--- config.mk ---
export PLATFORM = asap7
export DESIGN_NAME = icache_fetch_unit_flat
export DESIGN_NICKNAME = d
export VERILOG_FILES = /design/src/rtl/icache_fetch_unit_pkg.sv /design/src/rtl/icache_fetch_unit_if.sv /design/src/rtl/icache_line_array.sv /design/src/rtl/icache_fetch_unit.sv /design/src/flat_wrapper.sv
export SDC_FILE = /design/constraint.sdc
export NUM_CORES = 2
export LEC_CHECK = 0
export BUFFER_PORTS_ARGS = -buffer_cell BUFx2_ASAP7_75t_R
export CAP_MARGIN = 20
export CELL_PAD_IN_SITES_DETAIL_PLACEMENT = 1
export CELL_PAD_IN_SITES_GLOBAL_PLACEMENT = 2
export CORE_MARGIN = 2
export CORE_UTILIZATION = 40
export CORNER = BC
export CTS_BUF_LIST = BUFx16f_ASAP7_75t_R
export CTS_CLUSTER_DIAMETER = 15
export DETAILED_ROUTE_END_ITERATION = 16
export PLACE_DENSITY = 0.89
export SLEW_MARGIN = 40
export SYNTH_ARGS = -nofsm -noshare
export SYNTH_HDL_FRONTEND = slang
export SYNTH_SLANG_ARGS = --single-unit
--- constraint.sdc ---
# times in ps, capacitances in fF
create_clock -name clk -period 468 [get_ports clk]
set_input_delay 70.2 -clock clk [delete_from_list [all_inputs] [get_ports clk]]
set_output_delay 70.2 -clock clk [all_outputs]
set_load 0.5 [all_outputs]
--- src/rtl/icache_fetch_unit_pkg.sv ---
// Shared types and widths for the direct-mapped instruction cache.
// Holds the controller state encoding and the address/instruction geometry.
package icache_fetch_unit_pkg;

  localparam int ADDR_W = 32;
  localparam int INS_W  = 32;

  typedef enum logic [1:0] {
    ST_IDLE = 2'd0,
    ST_REQ  = 2'd1,
    ST_WAIT = 2'd2
  } state_e;

  // Tag is everything above the index and the 2-bit byte offset.
  function automatic int tag_w(input int index_bits);
    return ADDR_W - 2 - index_bits;
  endfunction

endpackage

--- src/rtl/icache_fetch_unit_if.sv ---
// Fetcher-side and memory-controller-side handshake bundle of the instruction cache.
// The slave modport is the cache's view; master is the surrounding system's view.
interface icache_fetch_unit_if;
  import icache_fetch_unit_pkg::*;

  logic              fetch_valid;
  logic [ADDR_W-1:0] fetch_pc;
  logic              fetch_ready;
  logic              ins_valid;
  logic [INS_W-1:0]  ins_out;
  logic              ic_enable;
  logic              ic_flag;
  logic [ADDR_W-1:0] ins_addr;
  logic [INS_W-1:0]  ins;
  logic              ins_rdy;

  modport slave (
    input  fetch_valid, fetch_pc, ic_enable, ins, ins_rdy,
    output fetch_ready, ins_valid, ins_out, ic_flag, ins_addr
  );

  modport master (
    output fetch_valid, fetch_pc, ic_enable, ins, ins_rdy,
    input  fetch_ready, ins_valid, ins_out, ic_flag, ins_addr
  );

endinterface

--- src/rtl/icache_line_array.sv ---
// Valid/tag/data storage for a direct-mapped cache with one-word lines.
// Asynchronous read port for lookup, synchronous write port for fills.
module icache_line_array
  import icache_fetch_unit_pkg::*;
#(
  parameter int INDEX_BITS = 6,
  parameter int TAG_W      = 24
) (
  input  logic                  clk,
  input  logic                  rst,
  input  logic [INDEX_BITS-1:0] rd_idx,
  input  logic [TAG_W-1:0]      rd_tag,
  output logic                  hit,
  output logic [INS_W-1:0]      rd_data,
  input  logic                  wr_en,
  input  logic [INDEX_BITS-1:0] wr_idx,
  input  logic [TAG_W-1:0]      wr_tag,
  input  logic [INS_W-1:0]      wr_data
);

  localparam int LINES = 1 << INDEX_BITS;

  logic [LINES-1:0] valid;
  logic [TAG_W-1:0] tag_mem  [LINES];
  logic [INS_W-1:0] data_mem [LINES];

  assign hit     = valid[rd_idx] && (tag_mem[rd_idx] == rd_tag);
  assign rd_data = data_mem[rd_idx];

  // Only the valid bits need a reset; stale tag/data behind a clear valid bit is harmless.
  always_ff @(posedge clk) begin
    if (rst) begin
      valid <= '0;
    end else if (wr_en) begin
      valid[wr_idx] <= 1'b1;
    end
  end

  always_ff @(posedge clk) begin
    if (wr_en) begin
      tag_mem[wr_idx]  <= wr_tag;
      data_mem[wr_idx] <= wr_data;
    end
  end

endmodule

--- src/rtl/icache_fetch_unit.sv ---
// Direct-mapped instruction cache between the fetcher and the memory controller.
// Hits answer one cycle after the request; misses run a single REQ/WAIT fill.
module icache_fetch_unit
  import icache_fetch_unit_pkg::*;
#(
  parameter int INDEX_BITS = 6
) (
  input  logic                clk,
  input  logic                rst,
  input  logic                rdy,
  input  logic                clear,
  icache_fetch_unit_if.slave  bus
);

  localparam int TAG_W = tag_w(INDEX_BITS);

  state_e           state;
  logic             discard;
  logic             accept;
  logic             fill;
  logic             hit;
  logic [INS_W-1:0] rd_data;

  assign bus.fetch_ready = (state == ST_IDLE) && !clear;
  assign accept          = bus.fetch_valid && bus.fetch_ready;
  assign fill            = rdy && (state == ST_WAIT) && bus.ins_rdy;

  // Lookup uses the live fetch address; fill uses the latched miss address.
  icache_line_array #(
    .INDEX_BITS (INDEX_BITS),
    .TAG_W      (TAG_W)
  ) u_lines (
    .clk     (clk),
    .rst     (rst),
    .rd_idx  (bus.fetch_pc[INDEX_BITS+1:2]),
    .rd_tag  (bus.fetch_pc[ADDR_W-1:INDEX_BITS+2]),
    .hit     (hit),
    .rd_data (rd_data),
    .wr_en   (fill),
    .wr_idx  (bus.ins_addr[INDEX_BITS+1:2]),
    .wr_tag  (bus.ins_addr[ADDR_W-1:INDEX_BITS+2]),
    .wr_data (bus.ins)
  );

  always_ff @(posedge clk) begin
    if (rst) begin
      state         <= ST_IDLE;
      discard       <= 1'b0;
      bus.ic_flag   <= 1'b0;
      bus.ins_addr  <= '0;
      bus.ins_valid <= 1'b0;
      bus.ins_out   <= '0;
    end else if (rdy) begin
      bus.ins_valid <= 1'b0;
      case (state)
        ST_IDLE: begin
          if (accept) begin
            if (hit) begin
              bus.ins_valid <= 1'b1;
              bus.ins_out   <= rd_data;
            end else begin
              bus.ins_addr <= bus.fetch_pc & 32'hFFFF_FFFC;
              state        <= ST_REQ;
            end
          end
        end
        ST_REQ: begin
          // Nothing has left the cache yet, so a flush simply abandons the miss.
          if (clear) begin
            state <= ST_IDLE;
          end else if (bus.ic_enable) begin
            bus.ic_flag <= 1'b1;
            state       <= ST_WAIT;
          end
        end
        ST_WAIT: begin
          bus.ic_flag <= 1'b0;
          if (clear) begin
            discard <= 1'b1;
          end
          // The fill always lands; only delivery to a flushed fetcher is dropped.
          if (bus.ins_rdy) begin
            if (!discard && !clear) begin
              bus.ins_valid <= 1'b1;
              bus.ins_out   <= bus.ins;
            end
            discard <= 1'b0;
            state   <= ST_IDLE;
          end
        end
        default: begin
          state <= ST_IDLE;
        end
      endcase
    end
  end

endmodule
--- src/flat_wrapper.sv ---
// flat-port wrapper written by rule: the top's interface ports become plain ports
module icache_fetch_unit_flat import icache_fetch_unit_pkg::*;
#(
  parameter int INDEX_BITS = 6
)
  (clk, rst, rdy, clear, bus_fetch_valid, bus_fetch_pc, bus_ic_enable, bus_ins, bus_ins_rdy, bus_fetch_ready, bus_ins_valid, bus_ins_out, bus_ic_flag, bus_ins_addr);
  icache_fetch_unit_if bus_i ();
  input  logic clk;
  input  logic rst;
  input  logic rdy;
  input  logic clear;
  input wire logic [$bits(bus_i.fetch_valid)-1:0] bus_fetch_valid;
  input wire logic [$bits(bus_i.fetch_pc)-1:0] bus_fetch_pc;
  input wire logic [$bits(bus_i.ic_enable)-1:0] bus_ic_enable;
  input wire logic [$bits(bus_i.ins)-1:0] bus_ins;
  input wire logic [$bits(bus_i.ins_rdy)-1:0] bus_ins_rdy;
  output wire logic [$bits(bus_i.fetch_ready)-1:0] bus_fetch_ready;
  output wire logic [$bits(bus_i.ins_valid)-1:0] bus_ins_valid;
  output wire logic [$bits(bus_i.ins_out)-1:0] bus_ins_out;
  output wire logic [$bits(bus_i.ic_flag)-1:0] bus_ic_flag;
  output wire logic [$bits(bus_i.ins_addr)-1:0] bus_ins_addr;
  assign bus_i.fetch_valid = bus_fetch_valid;
  assign bus_i.fetch_pc = bus_fetch_pc;
  assign bus_i.ic_enable = bus_ic_enable;
  assign bus_i.ins = bus_ins;
  assign bus_i.ins_rdy = bus_ins_rdy;
  assign bus_fetch_ready = bus_i.fetch_ready;
  assign bus_ins_valid = bus_i.ins_valid;
  assign bus_ins_out = bus_i.ins_out;
  assign bus_ic_flag = bus_i.ic_flag;
  assign bus_ins_addr = bus_i.ins_addr;
  icache_fetch_unit #(.INDEX_BITS(INDEX_BITS)) u_core (.clk(clk), .rst(rst), .rdy(rdy), .clear(clear), .bus(bus_i));
endmodule
; Yosys cells after proc, flatten, opt, wreduce, memory -nomap -nowiden
; Memories as Yosys holds them, arrays and structs flattened.
; Index checks and enable logic that the tools add are counted.
[op_classes]
magnitude_cmp = 3
n_eq_ne = 11
muxes = 27
n_bitwise = 2
n_reduce_logical = 18
[op_table]
columns = op, count
row1 = $mux W32, 4
row2 = $or A64 B64 Y64, 1
row3 = $pmux W32 S2, 1
row4 = $eq A24 B24 Y1, 1
row5 = $lt A6 B7 Y1 const B, 2
row6 = $mux W1, 12
row7 = $mux W2, 5
row8 = $ne A2 B2 Y1 const B, 5
row9 = $reduce_and A4 Y1, 2
row10 = $logic_and A1 B1 Y1, 7
row11 = $bmux W1 S6, 1
row12 = $demux W1 S6, 1
row13 = $ge A6 B1 Y1 const B, 1
row14 = $pmux W2 S3, 1
row15 = $reduce_and A6 Y1, 1
row16 = $reduce_bool A2 Y1, 3
row17 = $reduce_and A5 Y1, 1
row18 = $ne A2 B1 Y1 const B, 2
row19 = $pmux W1 S2, 2
row20 = $ne A3 B3 Y1 const B, 1
row21 = $reduce_and A3 Y1, 1
row22 = $eq A2 B1 Y1 const B, 1
row23 = $eq A2 B2 Y1 const B, 1
row24 = $logic_not A1 Y1, 2
row25 = other kinds (2), 2
[word_totals]
regBits = 131
ramBits = 3584
in_bits = 71
output_inout_bits = 67
word_cells = 70
mem_count = 2
[mem_list]
columns = name, depth, word_bits, rd, rd_clocked_by_memory_dff, write_ports, line
row1 = u_core.u_lines.data_mem, 64, 32, 1, 0, 1, icache_line_array.sv:25  ; logic [INS_W-1:0] data_mem [LINES];
row2 = u_core.u_lines.tag_mem, 64, 24, 1, 0, 1, icache_line_array.sv:24  ; logic [TAG_W-1:0] tag_mem [LINES];

; Longest topological paths before layout
[logic_depth]
word_depth = 6
depth_mapped = 17
ltp_nobuf = 11

; Hierarchy
; Synthesis repeated with hierarchy kept, for this count alone.
[hier_totals]
cells_unflattened = 19629
area_unflattened_um2 = 2475.946
[modules_own_cells]
columns = module, n_inst, cells_each, area_per_inst_um2, seq_area_each_um2
row1 = icache_line_array, 1, 19239, 2429.305, 1063.757
row2 = icache_fetch_unit, 1, 390, 46.641, 19.537

; Least setup slack after synthesis
; Ideal clock, no wire load.
[synth_path]
path_kind = input -> register
start = input port bus_fetch_pc[2]
end = register u_core.bus.ins_out[11] (netlist name)
setup_time_ps = 15.1
t_arrival_ps = 379.1
required_ps = 452.9
slack_ps = 73.7
path_stages = 14
path_buffers = 5
cell_sequence = BUFx6f > BUFx3 > BUFx2 > BUFx3 > OA211x2 > OR4x1 > AO21x1 > OA211x2 > XNOR2x2 > AND4x1 > AND5x2 > BUFx2 > OA211x2 > AO21x1
[synth_between]
elab_chain_cells = 5
word_cells_on_any_way = 11
classes_between = 2 x eq/ne / 5 x mux / 2 x reduce/logical / 2 x memory
[synth_rtl]
columns = item, line
row1 = from (decl), flat_wrapper.sv:13  ; input wire logic [$bits(bus_i.fetch_pc)-1:0] bus_fetch_pc;
row2 = $mem_v2 Z64 W24 / $bmux W1 S6 (equally long branches), n/a
row3 = $eq A24 B24 Y1 / $mux W1 (equally long branches), icache_line_array.sv:27  ; assign hit = valid[rd_idx] && (tag_mem[rd_idx] == rd_tag);
row4 = $logic_and A1 B1 Y1, icache_line_array.sv:27
row5 = $ne A2 B1 Y1 (no source line), n/a
row6 = $reduce_and A6 Y1 (no source line), n/a
; Parallel ways exist; a longest one is shown, timed or not. The select of a mux whose other input is x is not followed.
; A chain may end at the register's enable or synchronous reset.

; Worst setup path in the final report
[layout_path]
start = register u_core.state[1]
end = memory u_core.u_lines.data_mem[30][9]
[layout_between]
elab_chain_cells = 5
[layout_rtl]
columns = item, line
row1 = from (decl), icache_fetch_unit.sv:17  ; state_e state;
row2 = from (signal assigned), icache_fetch_unit.sv:47  ; state <= ST_IDLE;
row3 = from (signal assigned), icache_fetch_unit.sv:63  ; state <= ST_REQ;
row4 = from (signal assigned), icache_fetch_unit.sv:70  ; state <= ST_IDLE;
row5 = $eq A2 B2 Y1, icache_fetch_unit.sv:26  ; assign fill = rdy && (state == ST_WAIT) && bus.ins_rdy;
row6 = $logic_and A1 B1 Y1 (2 in a row), icache_fetch_unit.sv:26
row7 = $mux W1, icache_line_array.sv:40  ; if (wr_en) begin
row8 = $mux W1 (not written as such), icache_line_array.sv:42  ; data_mem[wr_idx] <= wr_data;
row9 = to (decl), icache_line_array.sv:25
; Every way passes these cells.

==> results list <==
* Run status: complete, no violations
- Area leader, netlist: DFFHQNx1
- Number of buffers added for setup after CTS: 0
* Number of pins with negative max-slew slack in the final report: 0
- For the worst flop-to-flop path, the logic depth is 11.
- Vias post-DR: 186724
- Maximum fanout along the worst path: 37
* R2R Path Start: u_core.state[1]$_SDFFE_PP0P_
- Root buf cell: BUFx16f
* Share of layout cells above drive strength 1: 0.307
* Number of nets in the layout: 19604
- Post-route setup TNS: 0 ps
- Leading cell types by total area after synthesis: DFFHQNx1, NAND2x1, AO21x1, OA211x2, OA21x2
- The layout has 37395 filler cells.
- Effective utilization at floorplan: 0.402
- Die outline height: 83.5 µm
* IO Count: 138
- STA puts the critical path data required time at 560 ps.
- M2 routed wirelength after detailed routing: 28.7 mm
- In the synthesized netlist the dominant register cell turns out to be DFFHQNx1.
- Detailed routing placed a total of 9.29 mm of wire on M4.
* Avg Vias per Cell: 9.02
* Gate count after technology mapping: 20093
* Min-delay src: rst
- Number of detailed-route iterations in the first pass: 5
- Worst hold margin: 12.4 ps
- In this design, the critical path's most frequently occurring cell is AND2x2.
- Clock net sink count: 3715
- The largest single stage delay on the critical path is 43 ps.
* RSZ-0062 raised after global routing: false
- Dividing the detail-routed wire length by the instance count gives 3.72 µm.
* Clk Latency, worst-skew pair: 107 ps
* Reg2reg setup slack: 42 ps
- Entering global routing, the biggest net connects 94 pins.
* Most frequent cells after synthesis: DFFHQNx1, NAND2x1, AO21x1, BUFx2, OA21x2
- The cell area that synthesis handed to floorplanning was 2530 µm².
- Max rail drop VDD: 4820 µV
- Cell chain of the critical path: INVx1 > AND2x2 > AND3x1 > AND2x2 > BUFx3 > AND3x2 > BUFx6f > AND2x2 > BUFx6f > NOR2x1 > AO21x1
- CTS built an H-tree with a depth of 4.
- The share of synthesized area in the top cell type comes to 0.429.
* Startpoint class of the critical path: flip-flop
- Global routing finished with a remaining overflow of 0.
* M3 wire len: 37.4 mm
- Endpoints failing setup: 0
- The count of nets left with antenna violations once routing finished came out at 0.
* Setup Slack @ Placement: -34.2 ps
* Number of remaining DRC errors: 0
- Area added between synthesis and finish: 3.65%
- Count of warnings emitted by yosys: 1
- Actual slew at the worst max-slew pin: 237 ps
* Async set or reset register ratio after synthesis: 0
- The slowest stage of the critical path belongs to the cell AND2x2.
- By instance count, the leading cell after synthesis is DFFHQNx1.
* Number of max-capacitance violations reported: 0
* Combined global-route utilization of all metal layers: 0.126
- Core Footprint: 6280 µm²
* Areal power density over the cells: 8600 nW/µm²
- Synthesis instantiated 47 different standard cells from the library.
* Total Die Area: 6970 µm²
* Arrival time at the worst endpoint: 518 ps
* DR iter-0 viols: 4128
- Hold endpoint: u_core.bus.ins_valid$_SDFFE_PP0P_
- The clock passes through at most 4 buffers.
- The min-delay analysis places its worst path in the category in -> reg.
* Crit Path Category: reg -> reg
- Final weighted congestion in routability-driven placement: 0.602
- Endpoint of the lowest-slack register-to-register path: u_core.u_lines.data_mem[30][9]$_DFFE_PP_
- Placement row count: 293
* Critical Path Sink Type: flip-flop
- Relative slew slack: 0.260
- Horizontal extent of the die: 83.5 µm
- The number of global-route vias before repair came to 160917.
- Setup skew after layout: 16.0 ps
- Final standard cell count with taps included and fillers excluded: 20702
* Final Hold Vio Count: 0
- Sequential area share after synthesis: 0.429
- Count of port buffers added during placement: 133
- CTS buffer count: 188
* Placed cell count: 20271
* Total routed wirelength: 77.1 mm
- Post-synthesis sequential element count: 3715
* Startpoint of the most critical setup path: u_core.state[1]$_SDFFE_PP0P_
- TritonCTS built the clock tree.
* Antenna Diode Count: 0
- Fmax: 2350 MHz
* Worst setup slack after layout: 42.4 ps
- For the finished layout, the period the worst path requires is 426 ps.
- Ratio of final minimum period to clock period: 0.909
- Syn_area_per_cell: 0.126 µm²
- The wire-length estimate of the detail-placed layout is 50.4 mm.
- For this design the static power due to leakage is 1900 nW.
- Hold Path Depth: 4
- Wire length of the first global-routing pass: 107 mm
* CTS clk-pin slew, worst paths: 15 ps
## cells in the final DEF, fill, tap and decap left out, drive strengths merged, types with 4 or more instances in the layout
cell,count
AND2,768
AND3,663
AND4,9
AND5,4
AO21,2274
AO22,5
AO221,65
AO32,8
AO33,53
AOI21,91
AOI211,64
AOI22,12
BUF,1454
DFFHQN,3715
INV,1613
NAND2,3160
NOR2,1159
NOR3,5
OA21,1691
OA211,1623
OA22,5
OA221,4
OA33,8
OAI21,183
OAI22,12
OR2,230
OR3,687
OR4,73
OR5,9
XNOR2,6
## layer usage
layer	GRT usage	vias up	part of all wire
M1	-	65548	-
M2	0.306	107895	0.37
M3	0.262	12382	0.49
M4	0.0268	877	0.12
M5	0.0162	18	0.020
M6	0.000325	4	0.00039
M7	0.000377	-	0.00036
## final cells by class
type                       count  area, µm²  share of cell area
timing repair buffer        1253        135              0.0515
inverter                    1486       65.3              0.0250
clock inverter               130       8.85             0.00338
clock buffer                 201       64.5              0.0246
multi-input combinational  12887       1230               0.470
tap                         1028       30.0              0.0115
tie                            2     0.0875           0.0000334
sequential                  3715       1080               0.414
## how the worst max path moves through the flow
stage / end / slack, ps / depth (start not counted)
6_report: u_core.u_lines.data_mem[30][9]$_DFFE_PP_ / 42 / 11
5_1_grt: u_core.u_lines.data_mem[30][1]$_DFFE_PP_ / 42 / 11
4_1_cts: bus_ins_addr[24] / 59 / 2
3_5_place_dp: u_core.bus.ins_out[30]$_SDFFE_PP0P_ / -34 / 15
3_3_place_gp: u_core.bus.ins_out[29]$_SDFFE_PP0P_ / -37 / 15
2_1_floorplan: u_core.bus.ins_out[11]$_SDFFE_PP0P_ / 74 / 14
## worst max-delay path: cells and delay by family (launching register included)
family,cells,cell delay [ps]
AO/OA/AOI/OAI,1,18
buffers and inverters,4,110
flip-flops,1,42
AND/OR/NAND/NOR,6,179
## state kept, by name, summed over array words and instances (netlist names)
register,flops
u_core.bus.ins_addr,30
u_core.u_lines.data_mem,2048
u_core.u_lines.tag_mem,1536
u_core.u_lines.valid,64
u_core.bus.ic_flag,1
u_core.state,2
u_core.bus.ins_out,32
u_core.bus.ins_valid,1
u_core.discard,1
## report_power, final
part           leakage (nW)  internal (W)  total [W]  switching (W)
Clock                  70.6       0.00403    0.00846        0.00444
Sequential              522        0.0120     0.0120      0.0000282
Combinational          1310      0.000867    0.00206        0.00119
## kinds of logic (layout without fill, tap and decap cells)
| family | after synthesis | after routing | share of synthesized area |
|---|---|---|---|
| and+or+nand+nor | 6770 | 6770 | 0.236 |
| other | 1 | 2 | 0.0000173 |
| DFF | 3715 | 3715 | 0.429 |
| xor gates and xnor gates | 8 | 8 | 0.000514 |
| buffers and inverters | 3490 | 3070 | 0.0849 |
| AOI/OAI and AO/OA | 6109 | 6109 | 0.250 |
## stage by stage
stage / area [µm²] / util / total power (W)
after CTS: 2610 / 0.416 / 0.0225
final: 2620 / 0.417 / 0.0225
after floorplan: 2530 / - / 0.0140
after global placement: 2530 / 0.402 / 0.0144
after global routing: 2620 / 0.417 / 0.0229
after detailed placement: 2530 / 0.403 / 0.0144
## timing repair
action / CTS / global route
gates resized for setup: 0 / 0
endpoints found under the setup margin: 0 / 0
hold buffers: 73 / 4
endpoints found under the hold margin: 233 / 13
(Power assumes the default switching activity.)
